==> src/rtl/gate_reduce_pipe.sv <==
// gate_reduce_pipe: a registered multi-input bitwise gate with valid/ready handshakes.
// It reduces INPUTS operands of WIDTH bits each using OR, AND or XOR, optionally
// inverts the result, and applies a per-operand participation mask.
// Data passes through two stages: stage A holds the op and the masked operands,
// and stage B holds the result.
// Optional build macro GATE_REDUCE_PIPE_ZERO_FLAG_EN adds the out_zero output.
module gate_reduce_pipe #(
  parameter int WIDTH  = 8,
  parameter int INPUTS = 4
) (
  input  logic                     clk,
  input  logic                     rst,
  input  logic                     in_valid,
  output logic                     in_ready,
  input  logic [2:0]               in_op,
  input  logic [INPUTS-1:0]        in_mask,
  input  logic [INPUTS*WIDTH-1:0]  in_data,
  output logic                     out_valid,
  input  logic                     out_ready,
  output logic [WIDTH-1:0]         out_data,
  output logic                     out_err
`ifdef GATE_REDUCE_PIPE_ZERO_FLAG_EN
  ,
  output logic                     out_zero
`endif
);

  typedef enum logic [2:0] {
    OP_OR   = 3'd0,
    OP_AND  = 3'd1,
    OP_XOR  = 3'd2,
    OP_NOR  = 3'd3,
    OP_NAND = 3'd4,
    OP_XNOR = 3'd5,
    OP_RSV6 = 3'd6,
    OP_RSV7 = 3'd7
  } op_e;

  // Stage A state
  logic                    a_valid_q, a_valid_d;
  op_e                     a_op_q, a_op_d;
  logic [INPUTS*WIDTH-1:0] a_data_q, a_data_d;

  // Stage B state (drives the outputs)
  logic                    out_valid_q, out_valid_d;
  logic [WIDTH-1:0]        out_data_q, out_data_d;
  logic                    out_err_q, out_err_d;
`ifdef GATE_REDUCE_PIPE_ZERO_FLAG_EN
  logic                    out_zero_q, out_zero_d;
`endif

  // Handshake and datapath intermediates
  logic                    b_free, a_free, a_load, b_load;
  op_e                     in_op_e;
  logic [WIDTH-1:0]        ident;
  logic [INPUTS*WIDTH-1:0] sub_data;
  logic [WIDTH-1:0]        red_or, red_and, red_xor;
  logic [WIDTH-1:0]        res_data;
  logic                    res_err;

  assign in_op_e = op_e'(in_op);

  // Advance rules: in_ready depends only on registered state and out_ready.
  always_comb begin
    b_free   = !out_valid_q || out_ready;
    a_free   = !a_valid_q || b_free;
    b_load   = a_valid_q && b_free;
    a_load   = in_valid && a_free;
    in_ready = a_free;
  end

  // Replace each masked-off operand with the identity of the base function.
  always_comb begin
    // NOTE: every combinational output gets a default first so no path can infer a latch.
    sub_data = '0;
    ident    = ((in_op_e == OP_AND) || (in_op_e == OP_NAND)) ? '1 : '0;
    for (int k = 0; k < INPUTS; k++) begin
      sub_data[k*WIDTH +: WIDTH] = in_mask[k] ? in_data[k*WIDTH +: WIDTH] : ident;
    end
  end

  // Reduce the stage A operands, then select and optionally invert the result by op.
  always_comb begin
    red_or   = '0;
    red_and  = '1;
    red_xor  = '0;
    for (int k = 0; k < INPUTS; k++) begin
      red_or  = red_or  | a_data_q[k*WIDTH +: WIDTH];
      red_and = red_and & a_data_q[k*WIDTH +: WIDTH];
      red_xor = red_xor ^ a_data_q[k*WIDTH +: WIDTH];
    end
    res_data = '0;
    res_err  = 1'b0;
    case (a_op_q)
      OP_OR:   res_data = red_or;
      OP_AND:  res_data = red_and;
      OP_XOR:  res_data = red_xor;
      OP_NOR:  res_data = ~red_or;
      OP_NAND: res_data = ~red_and;
      OP_XNOR: res_data = ~red_xor;
      default: res_err  = 1'b1;
    endcase
  end

  // Next state for both stages: load on advance, otherwise hold or drain.
  always_comb begin
    a_valid_d   = a_load ? 1'b1 : (b_load ? 1'b0 : a_valid_q);
    a_op_d      = a_load ? in_op_e : a_op_q;
    a_data_d    = a_load ? sub_data : a_data_q;
    out_valid_d = b_load ? 1'b1 : (out_ready ? 1'b0 : out_valid_q);
    out_data_d  = b_load ? res_data : out_data_q;
    out_err_d   = b_load ? res_err : out_err_q;
`ifdef GATE_REDUCE_PIPE_ZERO_FLAG_EN
    out_zero_d  = b_load ? (res_data == '0) : out_zero_q;
`endif
  end

  // Pipeline registers; reset discards any data in flight.
  always_ff @(posedge clk or posedge rst) begin
    if (rst) begin
      // NOTE: sequential state uses non-blocking assignments so all flops update together.
      a_valid_q   <= 1'b0;
      a_op_q      <= OP_OR;
      a_data_q    <= '0;
      out_valid_q <= 1'b0;
      out_data_q  <= '0;
      out_err_q   <= 1'b0;
`ifdef GATE_REDUCE_PIPE_ZERO_FLAG_EN
      out_zero_q  <= 1'b0;
`endif
    end else begin
      a_valid_q   <= a_valid_d;
      a_op_q      <= a_op_d;
      a_data_q    <= a_data_d;
      out_valid_q <= out_valid_d;
      out_data_q  <= out_data_d;
      out_err_q   <= out_err_d;
`ifdef GATE_REDUCE_PIPE_ZERO_FLAG_EN
      out_zero_q  <= out_zero_d;
`endif
    end
  end

  assign out_valid = out_valid_q;
  assign out_data  = out_data_q;
  assign out_err   = out_err_q;
`ifdef GATE_REDUCE_PIPE_ZERO_FLAG_EN
  assign out_zero  = out_zero_q;
`endif

endmodule

==> config.mk <==
export PLATFORM = ihp-sg13g2
export DESIGN_NAME = gate_reduce_pipe
export DESIGN_NICKNAME = d
export VERILOG_FILES = /design/src/rtl/gate_reduce_pipe.sv
export SDC_FILE = /design/constraint.sdc
export NUM_CORES = 1
export LEC_CHECK = 0
export BUFFER_PORTS_ARGS = -buffer_cell sg13g2_buf_1
export CELL_PAD_IN_SITES_DETAIL_PLACEMENT = 0
export CELL_PAD_IN_SITES_GLOBAL_PLACEMENT = 1
export CORE_UTILIZATION = 40
export DETAILED_ROUTE_END_ITERATION = 8
export PLACE_DENSITY_LB_ADDON = 0.1
export SLEW_MARGIN = 30
export SYNTH_ARGS = -nofsm -noshare
export SYNTH_HDL_FRONTEND = slang
export SYNTH_SLANG_ARGS = --single-unit
==> constraint.sdc <==
create_clock -name clk -period 1.45 [get_ports clk]
set_input_delay 0.435 -clock clk [delete_from_list [all_inputs] [get_ports clk]]
set_output_delay 0.435 -clock clk [all_outputs]
set_load 0.1 [all_outputs]
==> impl_metrics.csv, run 1 <==
group,metric,value,unit
run_status,status,"finished, final reports clean",
grt,grtUsageTotal,6.15,%
worst_setup_path,cp.required,1.02,ns
worst_setup_path,setup.worst_path.end_class,"primary output",
route,finalWirelength,9.17,mm
power_and_ir_drop,intPower,2.58,mW
route,wl_per_cell,24.3,um
timing,finalCritPeriodShare,87.7,%
synth,syn_nets,337,
grt,antenna_found_initial,0,
synth,synth_common_cells,"dfrbpq_1, nand2_1, o21ai_1",
finish,drive_gt1_share,10.3,%
clock_network,htree_levels,3,
power_and_ir_drop,p_comb_share,26.0,%
synth,syn_area,4860,sq um
timing,rsz0062_at_grt,"false",
synth,ys_top_cells_by_area,"dfrbpq_1, o21ai_1, a21oi_1",
timing,min_period,1.27,ns
power_and_ir_drop,p_seq_share,58.2,%
worst_setup_path,path_max_fanout,3,
worst_setup_path,critPathArrivalTime,0.84,ns
grt,use_metal4,0,%
worst_setup_path,startpoint,"out_ready",
timing,drv_slew,0,
timing,holdWs,0.289,ns
timing,drv_fanout,0,
synth,avgSynthCellArea,16.5,sq um
worst_setup_path,worstReg2RegStart,"a_valid_q$_DFFE_PP0P_",
floorplanning,n_tap_cell,0,
timing,max_slew_margin,83.2,%
power_and_ir_drop,swShare,28.9,%
place,portBuffers,53,
worst_setup_path,critPathKind,"in -> out",
synth,synthDistinctLibCells,25,
synth,synth_top_area_share,46.4,%
synth,syn_inst,294,
floorplanning,core,11600,sq um
power_and_ir_drop,p_sw,1.05,mW
floorplanning,fp.dieW,145,um
place,place_congestion,0.504,
power_and_ir_drop,powerDensity,660,nW/um^2
grt,overflow,0,
finish,area_growth,13.1,%
clock_network,clock-root-buffer,"buf_4",
place,post-dp-hpwl,7.62,mm
grt,grt_pass1_wl,14.6,mm
timing,worst_clock_skew,0.00616,ns
route,drtAntennaViolNets,0,
clock_network,cts_setup_buffers,0,
route,drc,0,
floorplanning,die_y,145,um
grt,grt_start_max_net_pins,9,
route,initialDrtViolationCount,138,
floorplanning,rows,28,
finish,antenna_cells,0,
route,via_count,2184,
min_path,hp-class,"reg -> reg",
floorplanning,start_util,41.8,%
run,maxCapViolations,0,
clock_network,cts.path.max_buffers,2,
clock_network,cts_buffers,9,
synth,synth_area_leader_cell,"dfrbpq_1",
min_path,worstHoldStart,"out_err$_DFFE_PP0P_",
floorplanning,io_pins,54,
grt,grt_pass1_vias,2324,
clock_network,ctsHoldBuffers,0,
worst_setup_path,startpoint_type,"primary input",
clock_network,cts.sinks,46,
clock_network,cts_tree,"built",
synth,synth-seq-cells,46,
grt,grt_use_metal3,10.1,%
power_and_ir_drop,clockPowerShare,15.7,%
timing,fmax,787,MHz
power_and_ir_drop,power.leakage,409,nW
synth,synth.most_common_cell,"dfrbpq_1",
grt,global_route.peak_usage_layer,"Metal2",
power_and_ir_drop,peakVddDrop,7970,uV
finish,post-route-util,47.3,%
route,viasPerCell,5.79,
route,drt_pass1_iterations,4,
synth,synth_top_flop_cell,"dfrbpq_1",
clock_network,cts_resized,0,
synth,synth-seq-area-share,46.4,%
clock_network,insertion_delay,0.23,ns
timing,hold_viol,0,
grt,use_metal2,15.2,%
synth,ys_warn_count,1,
clock_network,path_clk_slew,0.05,ns
timing,setup_viol,0,
floorplanning,dieArea,21100,sq um
timing,worst_slew_pin_slew,0.420,ns
finish,final_nets,415,
through the flow:
step	setup TNS, ns	cell area (sq um)	power (mW)	instances	setup slack, ns
2_1_floorplan	-9.02	4860	2.89	294	-0.272
3_3_place_gp	0	5320	3.08	361	0.178
3_5_place_dp	0	5320	3.09	361	0.135
4_1_cts	0	5500	3.67	377	0.170
5_1_grt	0	5500	3.81	377	0.151
6_report	0	5500	3.63	377	0.179
state kept, by name (all words and copies together), names as in the netlist:
signal / cells
out_valid: 1
a_op_q: 3
out_data: 8
a_valid_q: 1
out_err: 1
a_data_q: 32
cells by family (layout without fill, tap and decap cells):
logic type                count (synthesis)  after routing  share of synthesized area, %
buffers and inverters                    26            109                          5.19
xor gates and xnor gates                 25             25                          7.47
muxes                                    11             11                          4.11
and+or+nand+nor                         105            105                          21.2
AOI/OAI and AO/OA                        81             81                          15.7
DFF                                      46             46                          46.4
path summary, 6_finish.rpt:
| path | to | slack (ns) | depth (start not counted) |
|---|---|---|---|
| min in group asynchronous | out_data[3]$_DFFE_PP0P_ | 0.42 | 2 |
| setup reg to reg | a_data_q[29]$_DFFE_PP0P_ | 0.44 | 5 |
| hold reg to reg | out_err$_DFFE_PP0P_ | 0.29 | 2 |
| hold / removal | out_err$_DFFE_PP0P_ | 0.29 | 2 |
| max in group asynchronous | a_valid_q$_DFFE_PP0P_ | 0.65 | 4 |
| setup / recovery | in_ready | 0.18 | 3 |
layer usage:
layer   up-vias  part of all wire, %  wire (um)
Metal1     1231                    -          -
Metal2      925                   51       4700
Metal3       28                   47       4320
Metal4        0                  1.7        157
Metal5        -                    0          0
area by class of cell:
type,count,area [sq um]
fillers,692,6130
multi-input cells,222,2360
flip-flops and latches,46,2260
repair buffers,83,657
clock buffers,14,167
inverters,10,54.4
clock inverters,2,10.9
critical path, stage by stage:
cell      delay [ns]
buf_1           0.06
nand3b_1        0.16
buf_4           0.18
power by group through the flow:
stage,clock [mW],combinational (mW),sequential (mW)
after floorplan,0,0.517,2.38
final,0.571,0.946,2.11
after global routing,0.641,1.03,2.14
after detailed placement,0,0.951,2.14
after global placement,0,0.941,2.14
after CTS,0.593,0.953,2.12
layout by cell type, fill, tap and decap left out, types with 10 or more instances in the layout:
master and n:
buf_1 77, o21ai_1 33, nand2_1 34, mux2_1 11, dfrbpq_1 45, inv_1 12, a21oi_1 32, a22oi_1 16
buf_4 10, xnor2_1 16, nor3_1 16
(Power assumes the default switching activity.)
==> run 2: changes to the inputs <==
- ABC_AREA: default -> 1
==> run 2 against run 1 <==
Net effect: final area rose by 18%; first-iteration DRC count fell by 30%; non-clock buffer count fell by 1; clock-buffer cell count did not move; clock power barely moved; critical endpoint unchanged; highest routed layer unchanged; total power rose by 7.5%.
==> impl_metrics.csv, run 2 <==
group,metric,value,unit
run_status,status,"finished, final reports clean",
synth,synth_comb_area_leader,"simple AND/OR/NAND/NOR gates",
worst_setup_path,critPathArrivalTime,0.90,ns
clock_network,cts_resized,0,
timing,holdWs,0.309,ns
grt,grtUsageTotal,6.47,%
floorplanning,io_pins,54,
worst_setup_path,setup.worst_path.end_class,"primary output",
power_and_ir_drop,peakVddDrop,9170,uV
clock_network,cts_tree,"built",
timing,hold_viol,0,
route,drtAntennaViolNets,0,
synth,synth.most_common_cell,"nand2_1",
timing,worst_slew_pin_slew,0.421,ns
timing,worst_clock_skew,0.00352,ns
timing,max_slew_margin,83.2,%
synth,syn_nets,526,
synth,syn_area,5890,sq um
clock_network,ctsHoldBuffers,0,
route,wl_per_cell,19.4,um
floorplanning,die_y,156,um
place,dpl_cell_area,6320,sq um
finish,regMostFlops,"a_data_q",
finish,stdcell_count,563,
worst_setup_path,r2r_cells,6,
worst_setup_path,slowest_stage,"nand3_1",
floorplanning,rows,31,
run,maxCapViolations,0,
finish,largest_register_ff_count,32,
grt,grt_pass1_vias,3154,
clock_network,clock-root-buffer,"buf_4",
finish,final_nets,601,
timing,tns,0,ns
finish,fin_area,6500,sq um
timing,drv_slew,0,
synth,synthDistinctLibCells,26,
synth,ys_warn_count,1,
worst_setup_path,critical-path-max-stage-delay,0.17,ns
timing,rsz0062_at_grt,"false",
worst_setup_path,path_max_fanout,3,
worst_setup_path,reg2reg_to,"out_data[1]$_DFFE_PP0P_",
grt,grt_start_max_net_pins,9,
min_path,worstHoldStart,"a_data_q[17]$_DFFE_PP0P_",
route,viasPerCell,5.27,
timing,min_period,1.34,ns
clock_network,cts.path.max_buffers,2,
clock_network,htree_levels,3,
floorplanning,fp.dieW,156,um
min_path,worstHoldEndpoint,"a_data_q[17]$_DFFE_PP0P_",
clock_network,cts_buffers,9,
synth,synth-seq-cells,46,
power_and_ir_drop,finalPower,3.90,mW
place,dp_cells,547,
route,finalWirelength,10.9,mm
finish,antenna_cells,0,
floorplanning,start_util,41.6,%
grt,grt_pass1_wl,18.0,mm
clock_network,insertion_delay,0.23,ns
floorplanning,dieArea,24400,sq um
worst_setup_path,startpoint,"out_ready",
place,post-place-ws,0.0480,ns
floorplanning,core,14200,sq um
synth,yosys.area_share.simple,36.2,%
worst_setup_path,worstPathCellList,"buf_1 -> inv_8 -> nand3_1 -> buf_8",
route,via_count,2966,
synth,ys_top_cells_by_area,"dfrbpq_1, nand2_1, inv_1",
finish,drive_gt1_share,9.59,%
worst_setup_path,worstReg2RegStart,"a_op_q[0]$_DFFE_PP0P_",
clock_network,cts_setup_buffers,0,
clock_network,path_clk_slew,0.05,ns
synth,synth_mux_area_share,0,%
place,portBuffers,53,
finish,layout_commonest_cell,"nand2_1",
finish,post-route-util,45.8,%
worst_setup_path,critPathKind,"in -> out",
grt,antenna_found_initial,0,
timing,finalCritPeriodShare,92.2,%
floorplanning,n_tap_cell,0,
synth,synth_xor_area_share,3.20,%
timing,setup_viol,0,
finish,seq_area,2260,sq um
route,initialDrtViolationCount,96,
place,post-dp-hpwl,9.04,mm
finish,multi_input_area,2770,sq um
synth,synth-seq-area-share,38.3,%
place,place_congestion,0.533,
timing,setup_slack,0.113,ns
finish,area_growth,10.3,%
clock_network,cts.sinks,46,
finish,fillCellCount,937,
timing,drv_fanout,0,
route,drc,0,
worst_setup_path,cp.required,1.02,ns
min_path,min_path_cells,2,
worst_setup_path,reg2reg_slack,0.37,ns
synth,synth_area_leader_cell,"dfrbpq_1",
power_and_ir_drop,powerDensity,601,nW/um^2
synth,syn_inst,483,
timing,fmax,748,MHz
finish,most-common-layout-cells,"nand2_1, inv_1, buf_1, nor2_1, dfrbpq_1",
worst_setup_path,startpoint_type,"primary input",
synth,synth-compound-area-share,7.45,%
min_path,hp-class,"reg -> reg",
synth,synth_top_area_share,38.3,%
grt,overflow,0,
synth,avgSynthCellArea,12.2,sq um
synth,synth_common_cells,"nand2_1, inv_1, nor2_1",
power_and_ir_drop,power.leakage,495,nW
route,drt_pass1_iterations,4,
synth,synth_top_flop_cell,"dfrbpq_1",
run 2: cell type report:
| class | instances | area share [%] |
|---|---|---|
| inverter | 94 | 8.55 |
| clock buffer | 14 | 2.57 |
| sequential | 46 | 34.7 |
| timing repair buffer | 82 | 11.4 |
| multi-input combinational | 325 | 42.6 |
| clock inverter | 2 | 0.168 |
run 2: metal layers:
metal   global-route usage (%)  vias to the layer above  routed length (um)
Metal1                       -                     1652                   -
Metal2                    13.9                     1296                5120
Metal3                    12.1                       18                5690
Metal4                       0                        0                 110
Metal5                       0                        -                   0
run 2: where the power goes:
| group | switching [mW] | total, mW | internal [mW] |
|---|---|---|---|
| clock | 0.297 | 0.568 | 0.271 |
| sequential | 0.147 | 2.15 | 2.01 |
| combinational | 0.812 | 1.18 | 0.370 |
run 2: cell families (layout without fill, tap and decap cells):
logic type / after synthesis / in the layout
buffers and inverters: 112 / 192
and+or+nand+nor: 265 / 265
DFF: 46 / 46
xor gates and xnor gates: 13 / 13
AOI/OAI and AO/OA: 47 / 47
run 2: worst max-delay path, delay by kind of cell:
family | cells | cell delay (ns)
AND/OR/NAND/NOR | 1 | 0.17
buffers and inverters | 3 | 0.29
run 2: worst max-delay path by stage:
stage | to | slack [ns] | cells after the start
after CTS | in_ready | 0.11 | 4
after global routing | in_ready | 0.09 | 4
after global placement | a_op_q[1]$_DFFE_PP0P_ | 0.12 | 9
after floorplan | a_data_q[3]$_DFFE_PP0P_ | -0.29 | 7
after detailed placement | a_op_q[1]$_DFFE_PP0P_ | 0.05 | 9
final | in_ready | 0.11 | 4
==> run 3: changes to the inputs <==
- clock period: 1.45 -> 1.2 ns (I/O delays scaled with it)
==> run 3 against run 2 <==
Net effect: critical path depth rose by 1; clock skew increased by 0.0028 ns; setup slack worse by 0.052 ns; core utilization is 0.41 points higher; wire length down 0.10%; clock-buffer cell count is the same; non-clock buffer count rose by 10; critical endpoint unchanged; largest cell class unchanged; highest routed layer unchanged.
==> impl_metrics.csv, run 3 (same netlist as run 2, synthesis figures left out) <==
group,metric,value,unit
min_path,hp-class,"reg -> reg",
worst_setup_path,critPathKind,"in -> out",
route,metal2_length,5.13,mm
timing,min_period,1.14,ns
timing,fmax,878,MHz
worst_setup_path,worstPathCellList,"buf_1 -> inv_2 -> nand3_1 -> buf_2 -> buf_8",
worst_setup_path,setup.worst_path.end_class,"primary output",
place,post-place-ws,0.00935,ns
grt,grt_pass1_wl,18.0,mm
min_path,min_path_cells,1,
route,viasPerCell,5.19,
finish,most-common-layout-cells,"nand2_1, inv_1, buf_1, nor2_1, dfrbpq_1",
grt,use_metal4,0,%
finish,largest_register_ff_count,32,
clock_network,insertion_delay,0.23,ns
worst_setup_path,startpoint_type,"primary input",
power_and_ir_drop,powerDensity,726,nW/um^2
route,finalWirelength,10.9,mm
worst_setup_path,worstReg2RegStart,"a_op_q[2]$_DFFE_PP0P_",
floorplanning,dieArea,24400,sq um
timing,rsz0062_at_grt,"false",
grt,grtUsageTotal,6.45,%
timing,hold_viol,0,
clock_network,path_clk_slew,0.05,ns
grt,global_route.peak_usage_layer,"Metal2",
timing,max_slew_margin,90.9,%
clock_network,cts_tree,"built",
worst_setup_path,r2r_cells,8,
worst_setup_path,reg2reg_slack,0.19,ns
clock_network,htree_levels,3,
finish,antenna_cells,0,
finish,drive_gt1_share,11.9,%
run_status,status,"finished, final reports clean",
timing,worst_clock_skew,0.00629,ns
floorplanning,rows,31,
grt,grt_use_metal3,11.8,%
worst_setup_path,slowest_stage,"buf_2",
floorplanning,core,14200,sq um
timing,drv_slew,0,
timing,finalCritPeriodShare,94.9,%
floorplanning,fp.dieW,156,um
grt,use_metal2,14.2,%
grt,overflow,0,
min_path,worstHoldEndpoint,"out_valid$_DFFE_PP0P_",
timing,setup_slack,0.0613,ns
clock_network,cts.sinks,46,
timing,drv_fanout,0,
power_and_ir_drop,power.leakage,494,nW
timing,holdWs,0.300,ns
finish,final_nets,611,
floorplanning,start_util,41.6,%
worst_setup_path,critical-path-max-stage-delay,0.11,ns
clock_network,cts.path.max_buffers,2,
place,dpl_cell_area,6360,sq um
route,drc,0,
route,via_count,2974,
timing,worst_slew_pin_slew,0.228,ns
finish,fin_area,6560,sq um
min_path,worstHoldStart,"a_valid_q$_DFFE_PP0P_",
place,portBuffers,53,
route,drt_pass1_iterations,4,
worst_setup_path,critPathArrivalTime,0.78,ns
route,wl_metal4,146,um
clock_network,ctsHoldBuffers,0,
grt,grt_pass1_vias,3171,
place,place_congestion,0.551,
place,post-dp-hpwl,9.13,mm
worst_setup_path,cp.required,0.84,ns
grt,antenna_found_initial,0,
timing,tns,0,ns
route,drtAntennaViolNets,0,
floorplanning,n_tap_cell,0,
finish,layout_commonest_cell,"nand2_1",
timing,setup_viol,0,
run,maxCapViolations,0,
grt,grt_start_max_net_pins,9,
route,wl_per_cell,19.0,um
worst_setup_path,reg2reg_to,"out_data[0]$_DFFE_PP0P_",
route,initialDrtViolationCount,119,
power_and_ir_drop,peakVddDrop,10500,uV
worst_setup_path,path_max_fanout,3,
finish,regMostFlops,"a_data_q",
floorplanning,io_pins,54,
clock_network,cts_buffers,9,
route,dr_wl_metal3,5.64,mm
power_and_ir_drop,finalPower,4.76,mW
clock_network,clock-root-buffer,"buf_4",
finish,area_growth,11.3,%
floorplanning,die_y,156,um
-- run 3: worst max-delay path, delay by kind of cell --
family,cells,cell delay (ns)
buffers and inverters,4,0.31
and+or+nand+nor,1,0.10
-- run 3: worst max path at each step --
stage	startpoint	end	slack (ns)	cells after the start
after detailed placement	out_ready	a_op_q[2]$_DFFE_PP0P_	0.009	9
after CTS	a_op_q[0]$_DFFE_PP0P_	out_data[2]$_DFFE_PP0P_	0.02	6
final	out_ready	in_ready	0.06	5
after floorplan	out_valid$_DFFE_PP0P_	a_data_q[13]$_DFFE_PP0P_	-0.49	6
after global routing	a_valid_q$_DFFE_PP0P_	in_ready	0.005	3
after global placement	out_ready	a_data_q[4]$_DFFE_PP0P_	0.02	8
-- run 3: cell type report --
type,instances,area (sq um)
fill,929,7620
multi-input combinational,325,2760
sequential,46,2260
timing repair buffer,92,815
inverter,94,546
clock buffer,14,167
clock inverter,2,10.9
-- run 3: report_power, final --
part | total (mW) | internal [mW] | switching (mW)
Sequential | 2.61 | 2.42 | 0.182
Clock | 0.687 | 0.328 | 0.359
Combinational | 1.47 | 0.484 | 0.981
Total | 4.76 | 3.24 | 1.52
-- run 3: layer usage --
metal,vias up,part of all wire [%]
Metal3,13,52
Metal2,1292,47
Metal5,-,0
Metal4,0,1.3
Metal1,1669,-
-- run 3: stage by stage --
stage | cells | util (%)
after floorplan | 483 | -
after global placement | 556 | 44.9
after detailed placement | 556 | 44.9
after CTS | 572 | 46.1
after global routing | 573 | 46.2
final | 573 | 46.2
-- run 3: repair_timing --
action | CTS | global route
endpoints found under the setup margin | 0 | 9
setup buffers | 0 | 1
resized for setup | 0 | 1
